File: config.mk
export PLATFORM = ihp-sg13g2
export DESIGN_NAME = cond_flag_unit_flat
export DESIGN_NICKNAME = d
export VERILOG_FILES = /design/src/rtl/cond_pkg.sv /design/src/rtl/cond_flag_unit_if.sv /design/src/rtl/cond_flag_unit_eval.sv /design/src/rtl/cond_flag_unit.sv /design/src/flat_wrapper.sv
export SDC_FILE = /design/constraint.sdc
export NUM_CORES = 1
export LEC_CHECK = 0
export BUFFER_PORTS_ARGS = -buffer_cell sg13g2_buf_4
export CAP_MARGIN = 20
export CORE_AREA = 22 22 85 88
export DETAILED_ROUTE_END_ITERATION = 6
export DIE_AREA = 0 0 107 110
export HOLD_SLACK_MARGIN = 0.08
export PLACE_DENSITY = 0.48
export SLEW_MARGIN = 5
export SYNTH_ARGS = -nofsm -noshare
export SYNTH_HDL_FRONTEND = slang
export SYNTH_SLANG_ARGS = --single-unit
File: constraint.sdc
create_clock -name clk -period 1 [get_ports clk]
set_clock_uncertainty 0.15 [all_clocks]
set_input_delay 0.1 -clock clk [delete_from_list [all_inputs] [get_ports clk]]
set_output_delay 0.1 -clock clk [all_outputs]
set_load 0.005 [all_outputs]
File: src/rtl/cond_pkg.sv
// Shared constants for the condition/flag unit: condition codes, flag bit positions, FSM states.
// Latency: n/a (declarations only).
// Backpressure: n/a.
package cond_pkg;

  // 4-bit branch/predication condition codes
  localparam logic [3:0] COND_EQ = 4'd0;
  localparam logic [3:0] COND_NE = 4'd1;
  localparam logic [3:0] COND_CS = 4'd2;
  localparam logic [3:0] COND_CC = 4'd3;
  localparam logic [3:0] COND_MI = 4'd4;
  localparam logic [3:0] COND_PL = 4'd5;
  localparam logic [3:0] COND_VS = 4'd6;
  localparam logic [3:0] COND_VC = 4'd7;
  localparam logic [3:0] COND_HI = 4'd8;
  localparam logic [3:0] COND_LS = 4'd9;
  localparam logic [3:0] COND_GE = 4'd10;
  localparam logic [3:0] COND_LT = 4'd11;
  localparam logic [3:0] COND_GT = 4'd12;
  localparam logic [3:0] COND_LE = 4'd13;
  localparam logic [3:0] COND_AL = 4'd14;
  localparam logic [3:0] COND_NV = 4'd15;

  // Bit positions inside the {C,N,V,Z} status word
  localparam int FLAG_C = 3;
  localparam int FLAG_N = 2;
  localparam int FLAG_V = 1;
  localparam int FLAG_Z = 0;

  // Result FSM: IDLE has no result outstanding, RESULT holds one for the consumer
  typedef enum logic {
    ST_IDLE   = 1'b0,
    ST_RESULT = 1'b1
  } state_t;

endpackage

File: src/rtl/cond_flag_unit_if.sv
// Bundles the ALU flag inputs, EX write qualifiers and the ID request/result handshake.
// Latency: n/a (wiring only).
// Backpressure: res_ready from the consumer gates req_ready inside the unit.
interface cond_flag_unit_if;

  logic       alu_c;
  logic       alu_n;
  logic       alu_v;
  logic       alu_z;
  logic       ex_valid;
  logic       ex_s_bit;
  logic       stall_in;
  logic       req_valid;
  logic [3:0] req_cond;
  logic       req_ready;
  logic       res_valid;
  logic       res_taken;
  logic       res_ready;

  // Pipeline side: drives flags, requests and result acceptance
  modport master (
    output alu_c, alu_n, alu_v, alu_z,
    output ex_valid, ex_s_bit, stall_in,
    output req_valid, req_cond, res_ready,
    input  req_ready, res_valid, res_taken
  );

  // Flag unit side
  modport slave (
    input  alu_c, alu_n, alu_v, alu_z,
    input  ex_valid, ex_s_bit, stall_in,
    input  req_valid, req_cond, res_ready,
    output req_ready, res_valid, res_taken
  );

endinterface

File: src/rtl/cond_flag_unit_eval.sv
// Combinational condition evaluator: 4-bit condition code against {C,N,V,Z} -> taken.
// Latency: 0 cycles (pure combinational).
// Backpressure: none; also used by the predicated-execution path.
module cond_eval
  import cond_pkg::*;
(
  input  logic [3:0] cond,
  input  logic [3:0] flags,
  output logic       taken
);

  logic c, n, v, z;

  assign c = flags[FLAG_C];
  assign n = flags[FLAG_N];
  assign v = flags[FLAG_V];
  assign z = flags[FLAG_Z];

  // Decode the condition table
  always_comb begin
    taken = 1'b0;
    case (cond)
      COND_EQ: taken = z;
      COND_NE: taken = ~z;
      COND_CS: taken = c;
      COND_CC: taken = ~c;
      COND_MI: taken = n;
      COND_PL: taken = ~n;
      COND_VS: taken = v;
      COND_VC: taken = ~v;
      COND_HI: taken = c & ~z;
      COND_LS: taken = ~c | z;
      COND_GE: taken = (n == v);
      COND_LT: taken = (n != v);
      COND_GT: taken = ~z & (n == v);
      COND_LE: taken = z | (n != v);
      COND_AL: taken = 1'b1;
      COND_NV: taken = 1'b0;
      default: taken = 1'b0;
    endcase
  end

endmodule

File: src/rtl/cond_flag_unit.sv
// Status register {C,N,V,Z} plus condition resolver for ID, with same-cycle EX flag forwarding.
// Latency: request accepted at edge k -> res_valid/res_taken visible in cycle k+1.
// Backpressure: result held while res_ready=0; req_ready = idle | res_ready.
module cond_flag_unit
  import cond_pkg::*;
#(
  parameter logic [3:0] RESET_FLAGS = 4'b0000,
  parameter bit         BYPASS_EN   = 1'b1
) (
  input  logic             clk,
  input  logic             rst_n,
  cond_flag_unit_if.slave  bus,
  output logic [3:0]       flags,
  output logic             cin_out
);

  state_t     state_q, state_d;
  logic [3:0] flags_q;
  logic [3:0] alu_flags;
  logic [3:0] eval_flags;
  logic       wr;
  logic       accept;
  logic       eval_taken;
  logic       taken_q, taken_d;

  assign wr        = bus.ex_valid & bus.ex_s_bit & ~bus.stall_in;
  assign alu_flags = {bus.alu_c, bus.alu_n, bus.alu_v, bus.alu_z};

  // Forwarding only feeds the evaluator; the Cin path always sees the register
  assign eval_flags = (BYPASS_EN && wr) ? alu_flags : flags_q;

  assign bus.req_ready = (state_q == ST_IDLE) | bus.res_ready;
  assign accept        = bus.req_valid & bus.req_ready;

  assign flags         = flags_q;
  assign cin_out       = flags_q[FLAG_C];
  assign bus.res_valid = (state_q == ST_RESULT);
  assign bus.res_taken = taken_q;

  cond_eval u_eval (
    .cond  (bus.req_cond),
    .flags (eval_flags),
    .taken (eval_taken)
  );

  // Architectural status register, updated by unstalled S-bit instructions
  always_ff @(posedge clk or negedge rst_n) begin
    if (!rst_n) begin
      flags_q <= RESET_FLAGS;
    end else if (wr) begin
      flags_q <= alu_flags;
    end
  end

  // Result FSM next state; a held result ignores later flag writes
  always_comb begin
    state_d = state_q;
    taken_d = taken_q;
    case (state_q)
      ST_IDLE: begin
        if (accept) begin
          state_d = ST_RESULT;
          taken_d = eval_taken;
        end
      end
      ST_RESULT: begin
        if (bus.res_ready) begin
          if (bus.req_valid) begin
            state_d = ST_RESULT;
            taken_d = eval_taken;
          end else begin
            state_d = ST_IDLE;
          end
        end
      end
      default: begin
        state_d = ST_IDLE;
      end
    endcase
  end

  // FSM state and result registers
  always_ff @(posedge clk or negedge rst_n) begin
    if (!rst_n) begin
      state_q <= ST_IDLE;
      taken_q <= 1'b0;
    end else begin
      state_q <= state_d;
      taken_q <= taken_d;
    end
  end

endmodule

File: src/flat_wrapper.sv
// flat-port wrapper written by rule: the top's interface ports become plain ports
module cond_flag_unit_flat import cond_pkg::*;
#(
  parameter logic [3:0] RESET_FLAGS = 4'b0000,
  parameter bit         BYPASS_EN   = 1'b1
)
  (clk, rst_n, flags, cin_out, bus_alu_c, bus_alu_n, bus_alu_v, bus_alu_z, bus_ex_valid, bus_ex_s_bit, bus_stall_in, bus_req_valid, bus_req_cond, bus_res_ready, bus_req_ready, bus_res_valid, bus_res_taken);
  cond_flag_unit_if bus_i ();
  input  logic clk;
  input  logic rst_n;
  output logic [3:0] flags;
  output logic cin_out;
  input wire logic [$bits(bus_i.alu_c)-1:0] bus_alu_c;
  input wire logic [$bits(bus_i.alu_n)-1:0] bus_alu_n;
  input wire logic [$bits(bus_i.alu_v)-1:0] bus_alu_v;
  input wire logic [$bits(bus_i.alu_z)-1:0] bus_alu_z;
  input wire logic [$bits(bus_i.ex_valid)-1:0] bus_ex_valid;
  input wire logic [$bits(bus_i.ex_s_bit)-1:0] bus_ex_s_bit;
  input wire logic [$bits(bus_i.stall_in)-1:0] bus_stall_in;
  input wire logic [$bits(bus_i.req_valid)-1:0] bus_req_valid;
  input wire logic [$bits(bus_i.req_cond)-1:0] bus_req_cond;
  input wire logic [$bits(bus_i.res_ready)-1:0] bus_res_ready;
  output wire logic [$bits(bus_i.req_ready)-1:0] bus_req_ready;
  output wire logic [$bits(bus_i.res_valid)-1:0] bus_res_valid;
  output wire logic [$bits(bus_i.res_taken)-1:0] bus_res_taken;
  assign bus_i.alu_c = bus_alu_c;
  assign bus_i.alu_n = bus_alu_n;
  assign bus_i.alu_v = bus_alu_v;
  assign bus_i.alu_z = bus_alu_z;
  assign bus_i.ex_valid = bus_ex_valid;
  assign bus_i.ex_s_bit = bus_ex_s_bit;
  assign bus_i.stall_in = bus_stall_in;
  assign bus_i.req_valid = bus_req_valid;
  assign bus_i.req_cond = bus_req_cond;
  assign bus_i.res_ready = bus_res_ready;
  assign bus_req_ready = bus_i.req_ready;
  assign bus_res_valid = bus_i.res_valid;
  assign bus_res_taken = bus_i.res_taken;
  cond_flag_unit #(.RESET_FLAGS(RESET_FLAGS), .BYPASS_EN(BYPASS_EN)) u_core (.clk(clk), .rst_n(rst_n), .bus(bus_i), .flags(flags), .cin_out(cin_out));
endmodule
[Word-level counts from Yosys, hierarchy flattened]
Index checks and enable logic that the tools add are counted.
Word-level totals
  logic and storage cells: 49
  output and inout port bits: 8
  register bits: 6
Operators by class
  mux-type cells: 10
  equal/unequal tests: 20
  reductions and logical operators: 2
  bitwise gates (word level): 14
Operators by type and width (number)
  == test 4 bit (second input constant): 8
  == test 4 x 3 -> 1 bit (second input constant): 4
  one-hot mux 1 bit (16 select lines): 1
  == test 4 x 2 -> 1 bit (second input constant): 2
  2-to-1 mux 1 bit: 6
  inverter 1 bit: 6
  bitwise AND 1 bit: 5
  == test 4 x 1 -> 1 bit (second input constant): 1
  zero test 4 bit: 1
  2-to-1 mux 4 bit: 1
  inequality test 2 bit (second input constant): 2
  one-hot mux 1 bit (2 select lines): 2
  OR 1 bit: 3
  AND reduction 3 bit: 1
  inequality test 2 x 1 -> 1 bit (second input constant): 1
  == test 1 bit: 1
  inequality test 1 bit: 1

[Depth between registers and ports, before layout]
  depth in word-level cells: 9
  depth in mapped cells: 7
  mapped depth without buffers: 6

[Cells and area by module]
A second synthesis with hierarchy kept.
Unflattened totals
  cell total of the unflattened synthesis: 41
  area total of the unflattened synthesis: 731.2 um^2
By module, submodules not included
  cond_flag_unit: area each 430.0 um^2, seq. area each 293.9 um^2, instances 1, cells an instance 16
  cond_eval: area each 301.2 um^2, seq. area each 0.0 um^2, instances 1, cells an instance 25

[Worst setup path after synthesis]
OpenSTA, ideal clock, no wires.
  path type: flip-flop to flip-flop
  from: register u_core.flags_q[2] (netlist: u_core.flags[2])
  to: register u_core.taken_q (netlist: u_core.bus.res_taken)
  stages on the path, launching flop included: 7
  arrival time: 0.863 ns
  data required time: 0.728 ns
  path slack: -0.135 ns
  cell sequence: dfrbpq_1 > xor2_1 > mux2_2 > a221oi_1 > xnor2_1 > a22oi_1 > a21oi_2
On the way
  longest elaborated chain between the ends: 7
  elaborated cells between the ends (all ways): 11
  classes of those cells: 2 x eq/ne; 6 x mux; 3 x bitwise
RTL lines
  start: declaration: line cond_flag_unit.sv:18  | logic [3:0] flags_q;
  start signal: assignment: line cond_flag_unit.sv:51  | flags_q <= alu_flags;
  2-to-1 mux 4 bit *
  inequality test 1 bit / == test 1 bit (equally long branches)
  OR 1 bit / bitwise AND 1 bit (equally long branches): line cond_flag_unit_eval.sv:36, cond_flag_unit_eval.sv:35
  one-hot mux 1 bit (16 select lines) *: line cond_flag_unit_eval.sv:22  | case (cond)
  2-to-1 mux 1 bit: line cond_flag_unit.sv:68  | if (bus.req_valid) begin
  2-to-1 mux 1 bit: line cond_flag_unit.sv:67  | if (bus.res_ready) begin
  one-hot mux 1 bit (2 select lines) *: line cond_flag_unit.sv:59  | case (state_q)
  end signal: assignment: line cond_flag_unit.sv:89  | taken_q <= taken_d;
  end: declaration: line cond_flag_unit.sv:24  | logic taken_q, taken_d;
Every way passes the cells marked *; elsewhere a longest branch is shown, timed or not. The select of a mux whose other input is x is not followed.
A chain may end at the register's enable or synchronous reset.

[Worst setup path after layout]
Ends and elaborated chain as after synthesis.

==> impl_metrics.prom <==
# TYPE chip_impl_metric gauge
chip_impl_metric{name="grt_pass1_vias",unit=""} 605
chip_impl_info{name="tritoncts",value="done"} 1
chip_impl_info{name="commonest_non_fill_non_tap_cell_in_the_layout",value="buf_4"} 1
chip_impl_metric{name="area.growth.synth_to_final",unit="%"} 61.3
chip_impl_metric{name="syn-instance-count",unit=""} 57
chip_impl_metric{name="cap_viol_max_count",unit=""} 0
chip_impl_info{name="setup.worst_path.start_class",value="register"} 1
chip_impl_metric{name="numClockSinks",unit=""} 6
chip_impl_metric{name="grt_use_total",unit=""} 0.0296
chip_impl_metric{name="largest_net_degree_at_the_start_of_global_routing",unit=""} 9
chip_impl_metric{name="clk_pin_slew_worst_paths",unit="ps"} 40
chip_impl_metric{name="nNetsFinal",unit=""} 121
chip_impl_info{name="r2r_start",value="u_core.flags[2]$_DFF_PN0_"} 1
chip_impl_metric{name="ys_seq_area_frac",unit=""} 0.321
chip_impl_metric{name="global_route_wire_length_before_repair",unit="um"} 3720
chip_impl_metric{name="max_fanout_violation_count",unit=""} 0
chip_impl_metric{name="leakage",unit="nW"} 168
chip_impl_metric{name="via_count",unit=""} 525
chip_impl_metric{name="synth.net_count",unit=""} 72
chip_impl_metric{name="whs_path_depth",unit=""} 4
chip_impl_metric{name="fp.coreArea",unit="um2"} 4040
chip_impl_metric{name="timing.max_slew.rel_slack",unit=""} 0.929
chip_impl_info{name="rsz0062_at_grt",value="true"} 1
chip_impl_metric{name="start_util",unit=""} 0.226
chip_impl_metric{name="r2r_slack",unit="ps"} -200
chip_impl_metric{name="finalCoreUtilization",unit=""} 0.365
chip_impl_info{name="outcome",value="finished, violations left"} 1
chip_impl_metric{name="routed_wirelength",unit="um"} 2300
chip_impl_metric{name="rows",unit=""} 17
chip_impl_info{name="worstHoldEndpoint",value="u_core.bus.res_valid$_DFF_PN0_"} 1
chip_impl_metric{name="cts.path.max_buffers",unit=""} 2
chip_impl_metric{name="portion_of_the_clock_cycle_consumed_by_the_worst_path_in_the_final_layout",unit=""} 1.20
chip_impl_metric{name="worst-endpoint-arrival",unit="ps"} 1080
chip_impl_metric{name="viasPerCell",unit=""} 5.00
chip_impl_metric{name="antenna_found_initial",unit=""} 0
chip_impl_info{name="worst_setup_path_end_kind",value="register"} 1
chip_impl_metric{name="remaining_drc_errors",unit=""} 0
chip_impl_metric{name="fmax",unit="GHz"} 0.834
chip_impl_metric{name="pre_cts_setup_slack",unit="ps"} -272
chip_impl_info{name="timing.critical_path.cells",value="xor2_1, mux2_2, a221oi_1, xnor2_1, a22oi_1, a21oi_2"} 1
chip_impl_metric{name="floorplan.die.width",unit="um"} 107
chip_impl_metric{name="netlist_area",unit="um2"} 914
chip_impl_metric{name="finalMaxSlewViolations",unit=""} 0
chip_impl_info{name="timing.critical_path.slowest_stage_cell",value="dfrbpq_2"} 1
chip_impl_metric{name="power",unit="mW"} 0.806
chip_impl_metric{name="yosys.cell_types.count",unit=""} 24
chip_impl_metric{name="syn-mean-instance-area",unit="um2"} 16.0
chip_impl_info{name="mostFrequentLayoutCells",value="22 x buf_4, 17 x buf_1, 6 x buf_2"} 1
chip_impl_metric{name="slew_of_the_pin_with_the_lowest_slew_margin",unit="ps"} 177
chip_impl_info{name="synth_top_flop_cell",value="dfrbpq_1"} 1
chip_impl_metric{name="crit_required",unit="ps"} 880
chip_impl_metric{name="routed_length_per_instance",unit="um"} 21.9
chip_impl_metric{name="cts.repair_timing.setup_buffer_count",unit=""} 0
chip_impl_metric{name="globalRouteOverflowTotal",unit=""} 0
chip_impl_metric{name="peakVddDrop",unit="uV"} 5490
chip_impl_metric{name="dp_hpwl",unit="um"} 2000
chip_impl_info{name="critical_path_class",value="register to register"} 1
chip_impl_info{name="clock_tree.root_cell",value="buf_2"} 1
chip_impl_metric{name="chipHeight",unit="um"} 110
chip_impl_metric{name="synth.yosys.warnings",unit=""} 1
chip_impl_metric{name="globalplace.congestion",unit=""} 0.502
chip_impl_info{name="violations",value="negative setup slack"} 1
chip_impl_info{name="worst_hold_startpoint",value="bus_res_ready"} 1
chip_impl_metric{name="post_cts_resized",unit=""} 0
chip_impl_metric{name="cts_buffers",unit=""} 3
chip_impl_metric{name="n_tap_cell",unit=""} 0
chip_impl_metric{name="path_max_fanout",unit=""} 2
chip_impl_metric{name="final-setup-viol-count",unit=""} 1
chip_impl_metric{name="antenna_violating_nets_left",unit=""} 0
chip_impl_metric{name="cts.htree.levels",unit=""} 1
chip_impl_metric{name="clkLatencyLatePin",unit="ps"} 140
chip_impl_metric{name="post_layout_nonfiller_instances",unit=""} 105
chip_impl_metric{name="final.setup.worst_slack",unit="ps"} -200
chip_impl_metric{name="placement.io_buffers",unit=""} 22
chip_impl_info{name="worst_hold_path_type",value="input port to register"} 1
chip_impl_metric{name="flip_flop_and_latch_count_after_synthesis",unit=""} 6
chip_impl_metric{name="top_level_ports",unit=""} 23
chip_impl_metric{name="report.final.hold_viol_count",unit=""} 0
chip_impl_metric{name="design.die.area",unit="um2"} 11800
chip_impl_metric{name="cp_slowest_stage_delay",unit="ps"} 190
chip_impl_metric{name="detail_route.iter0.violations",unit=""} 14
chip_impl_metric{name="timing.reg2reg.worst_path_depth",unit=""} 6
chip_impl_metric{name="dr.pass1.iters",unit=""} 2
chip_impl_metric{name="placed_cells_incl_taps",unit=""} 96
chip_impl_metric{name="layout-drive-gt1-share",unit=""} 0.371
chip_impl_metric{name="power-per-cell-area",unit="nW/um2"} 546
chip_impl_metric{name="post_layout_minimum_cycle_time",unit="ps"} 1200
chip_impl_info{name="worstReg2RegEnd",value="u_core.bus.res_taken$_DFFE_PN0P_"} 1
chip_impl_metric{name="num_antenna_cells",unit=""} 0
==> cell usage after synthesis, types with 2 or more instances <==
master	instances	share of area
nand3b_1	2	0.028
nand3_1	2	0.020
a21oi_1	4	0.040
nand2b_1	3	0.030
xor2_1	4	0.063
nand2_1	2	0.016
mux2_2	4	0.087
inv_1	5	0.030
o21ai_1	4	0.040
xnor2_1	2	0.032
nor4_2	3	0.071
dfrbpq_1	6	0.32
a21oi_2	2	0.032
nor2_1	4	0.032
==> worst max-delay path by stage <==
stage | startpoint | to | slack, ps | cells after the start
6_report | u_core.flags[2]$_DFF_PN0_ | u_core.bus.res_taken$_DFFE_PN0P_ | -200 | 6
5_1_grt | u_core.flags[2]$_DFF_PN0_ | u_core.bus.res_taken$_DFFE_PN0P_ | -250 | 6
4_1_cts | u_core.flags[2]$_DFF_PN0_ | u_core.bus.res_taken$_DFFE_PN0P_ | -210 | 6
3_5_place_dp | bus_stall_in | u_core.bus.res_taken$_DFFE_PN0P_ | -270 | 8
3_3_place_gp | bus_stall_in | u_core.bus.res_taken$_DFFE_PN0P_ | -250 | 8
2_1_floorplan | bus_stall_in | u_core.bus.res_taken$_DFFE_PN0P_ | -110 | 7
==> power breakdown <==
group          internal, mW  total [mW]  switching (mW)
Clock                0.0700       0.121          0.0512
Combinational         0.182       0.296           0.114
Sequential            0.372       0.388          0.0164
Total                 0.624       0.806           0.182
==> worst max-delay path, delay by kind of cell, from the launching register on <==
family                    cells  cell delay [ps]
AOI/OAI and AO/OA             3              380
DFF                           1              190
xor gates and xnor gates      2              220
muxes                         1              150
==> area by class of cell <==
cell class / instances / area (um2)
multi-input cells: 44 / 572
fillers: 276 / 2570
flip-flops and latches: 6 / 298
inverters: 5 / 27.2
repair buffers: 46 / 544
clock buffers: 4 / 34.5
==> metrics by stage <==
step / area, um2 / TNS, ps / hold WS, ps
3_5_place_dp: 1360 / -272 / 125
4_1_cts: 1480 / -210 / 144
3_3_place_gp: 1360 / -249 / 133
2_1_floorplan: 918 / -105 / 46.8
5_1_grt: 1480 / -251 / 159
6_report: 1480 / -200 / 148
==> logic make-up after synthesis <==
group | share of synthesized area
and+or+nand+nor | 0.248
AOI/OAI and AO/OA | 0.153
buffers and inverters | 0.0536
xor gates and xnor gates | 0.0952
DFF | 0.321
muxes | 0.129
==> state kept, by name (all words and copies together), names as in the netlist <==
signal,count
u_core.bus.res_valid,1
u_core.bus.res_taken,1
u_core.flags,4
==> per-layer routing <==
metal   share of wire  wire, um  vias up  GRT usage
Metal1              -         -      305          -
Metal2           0.53      1220      216     0.0752
Metal3           0.46      1070        4     0.0462
Metal4         0.0030         7        0          0
Metal5              0         0        -          0
==> timing repair <==
action,in CTS,in global routing
hold endpoints to repair,10,0
hold buffers,5,0
setup endpoints to repair,1,1
Power figures use the tool's default switching activity.
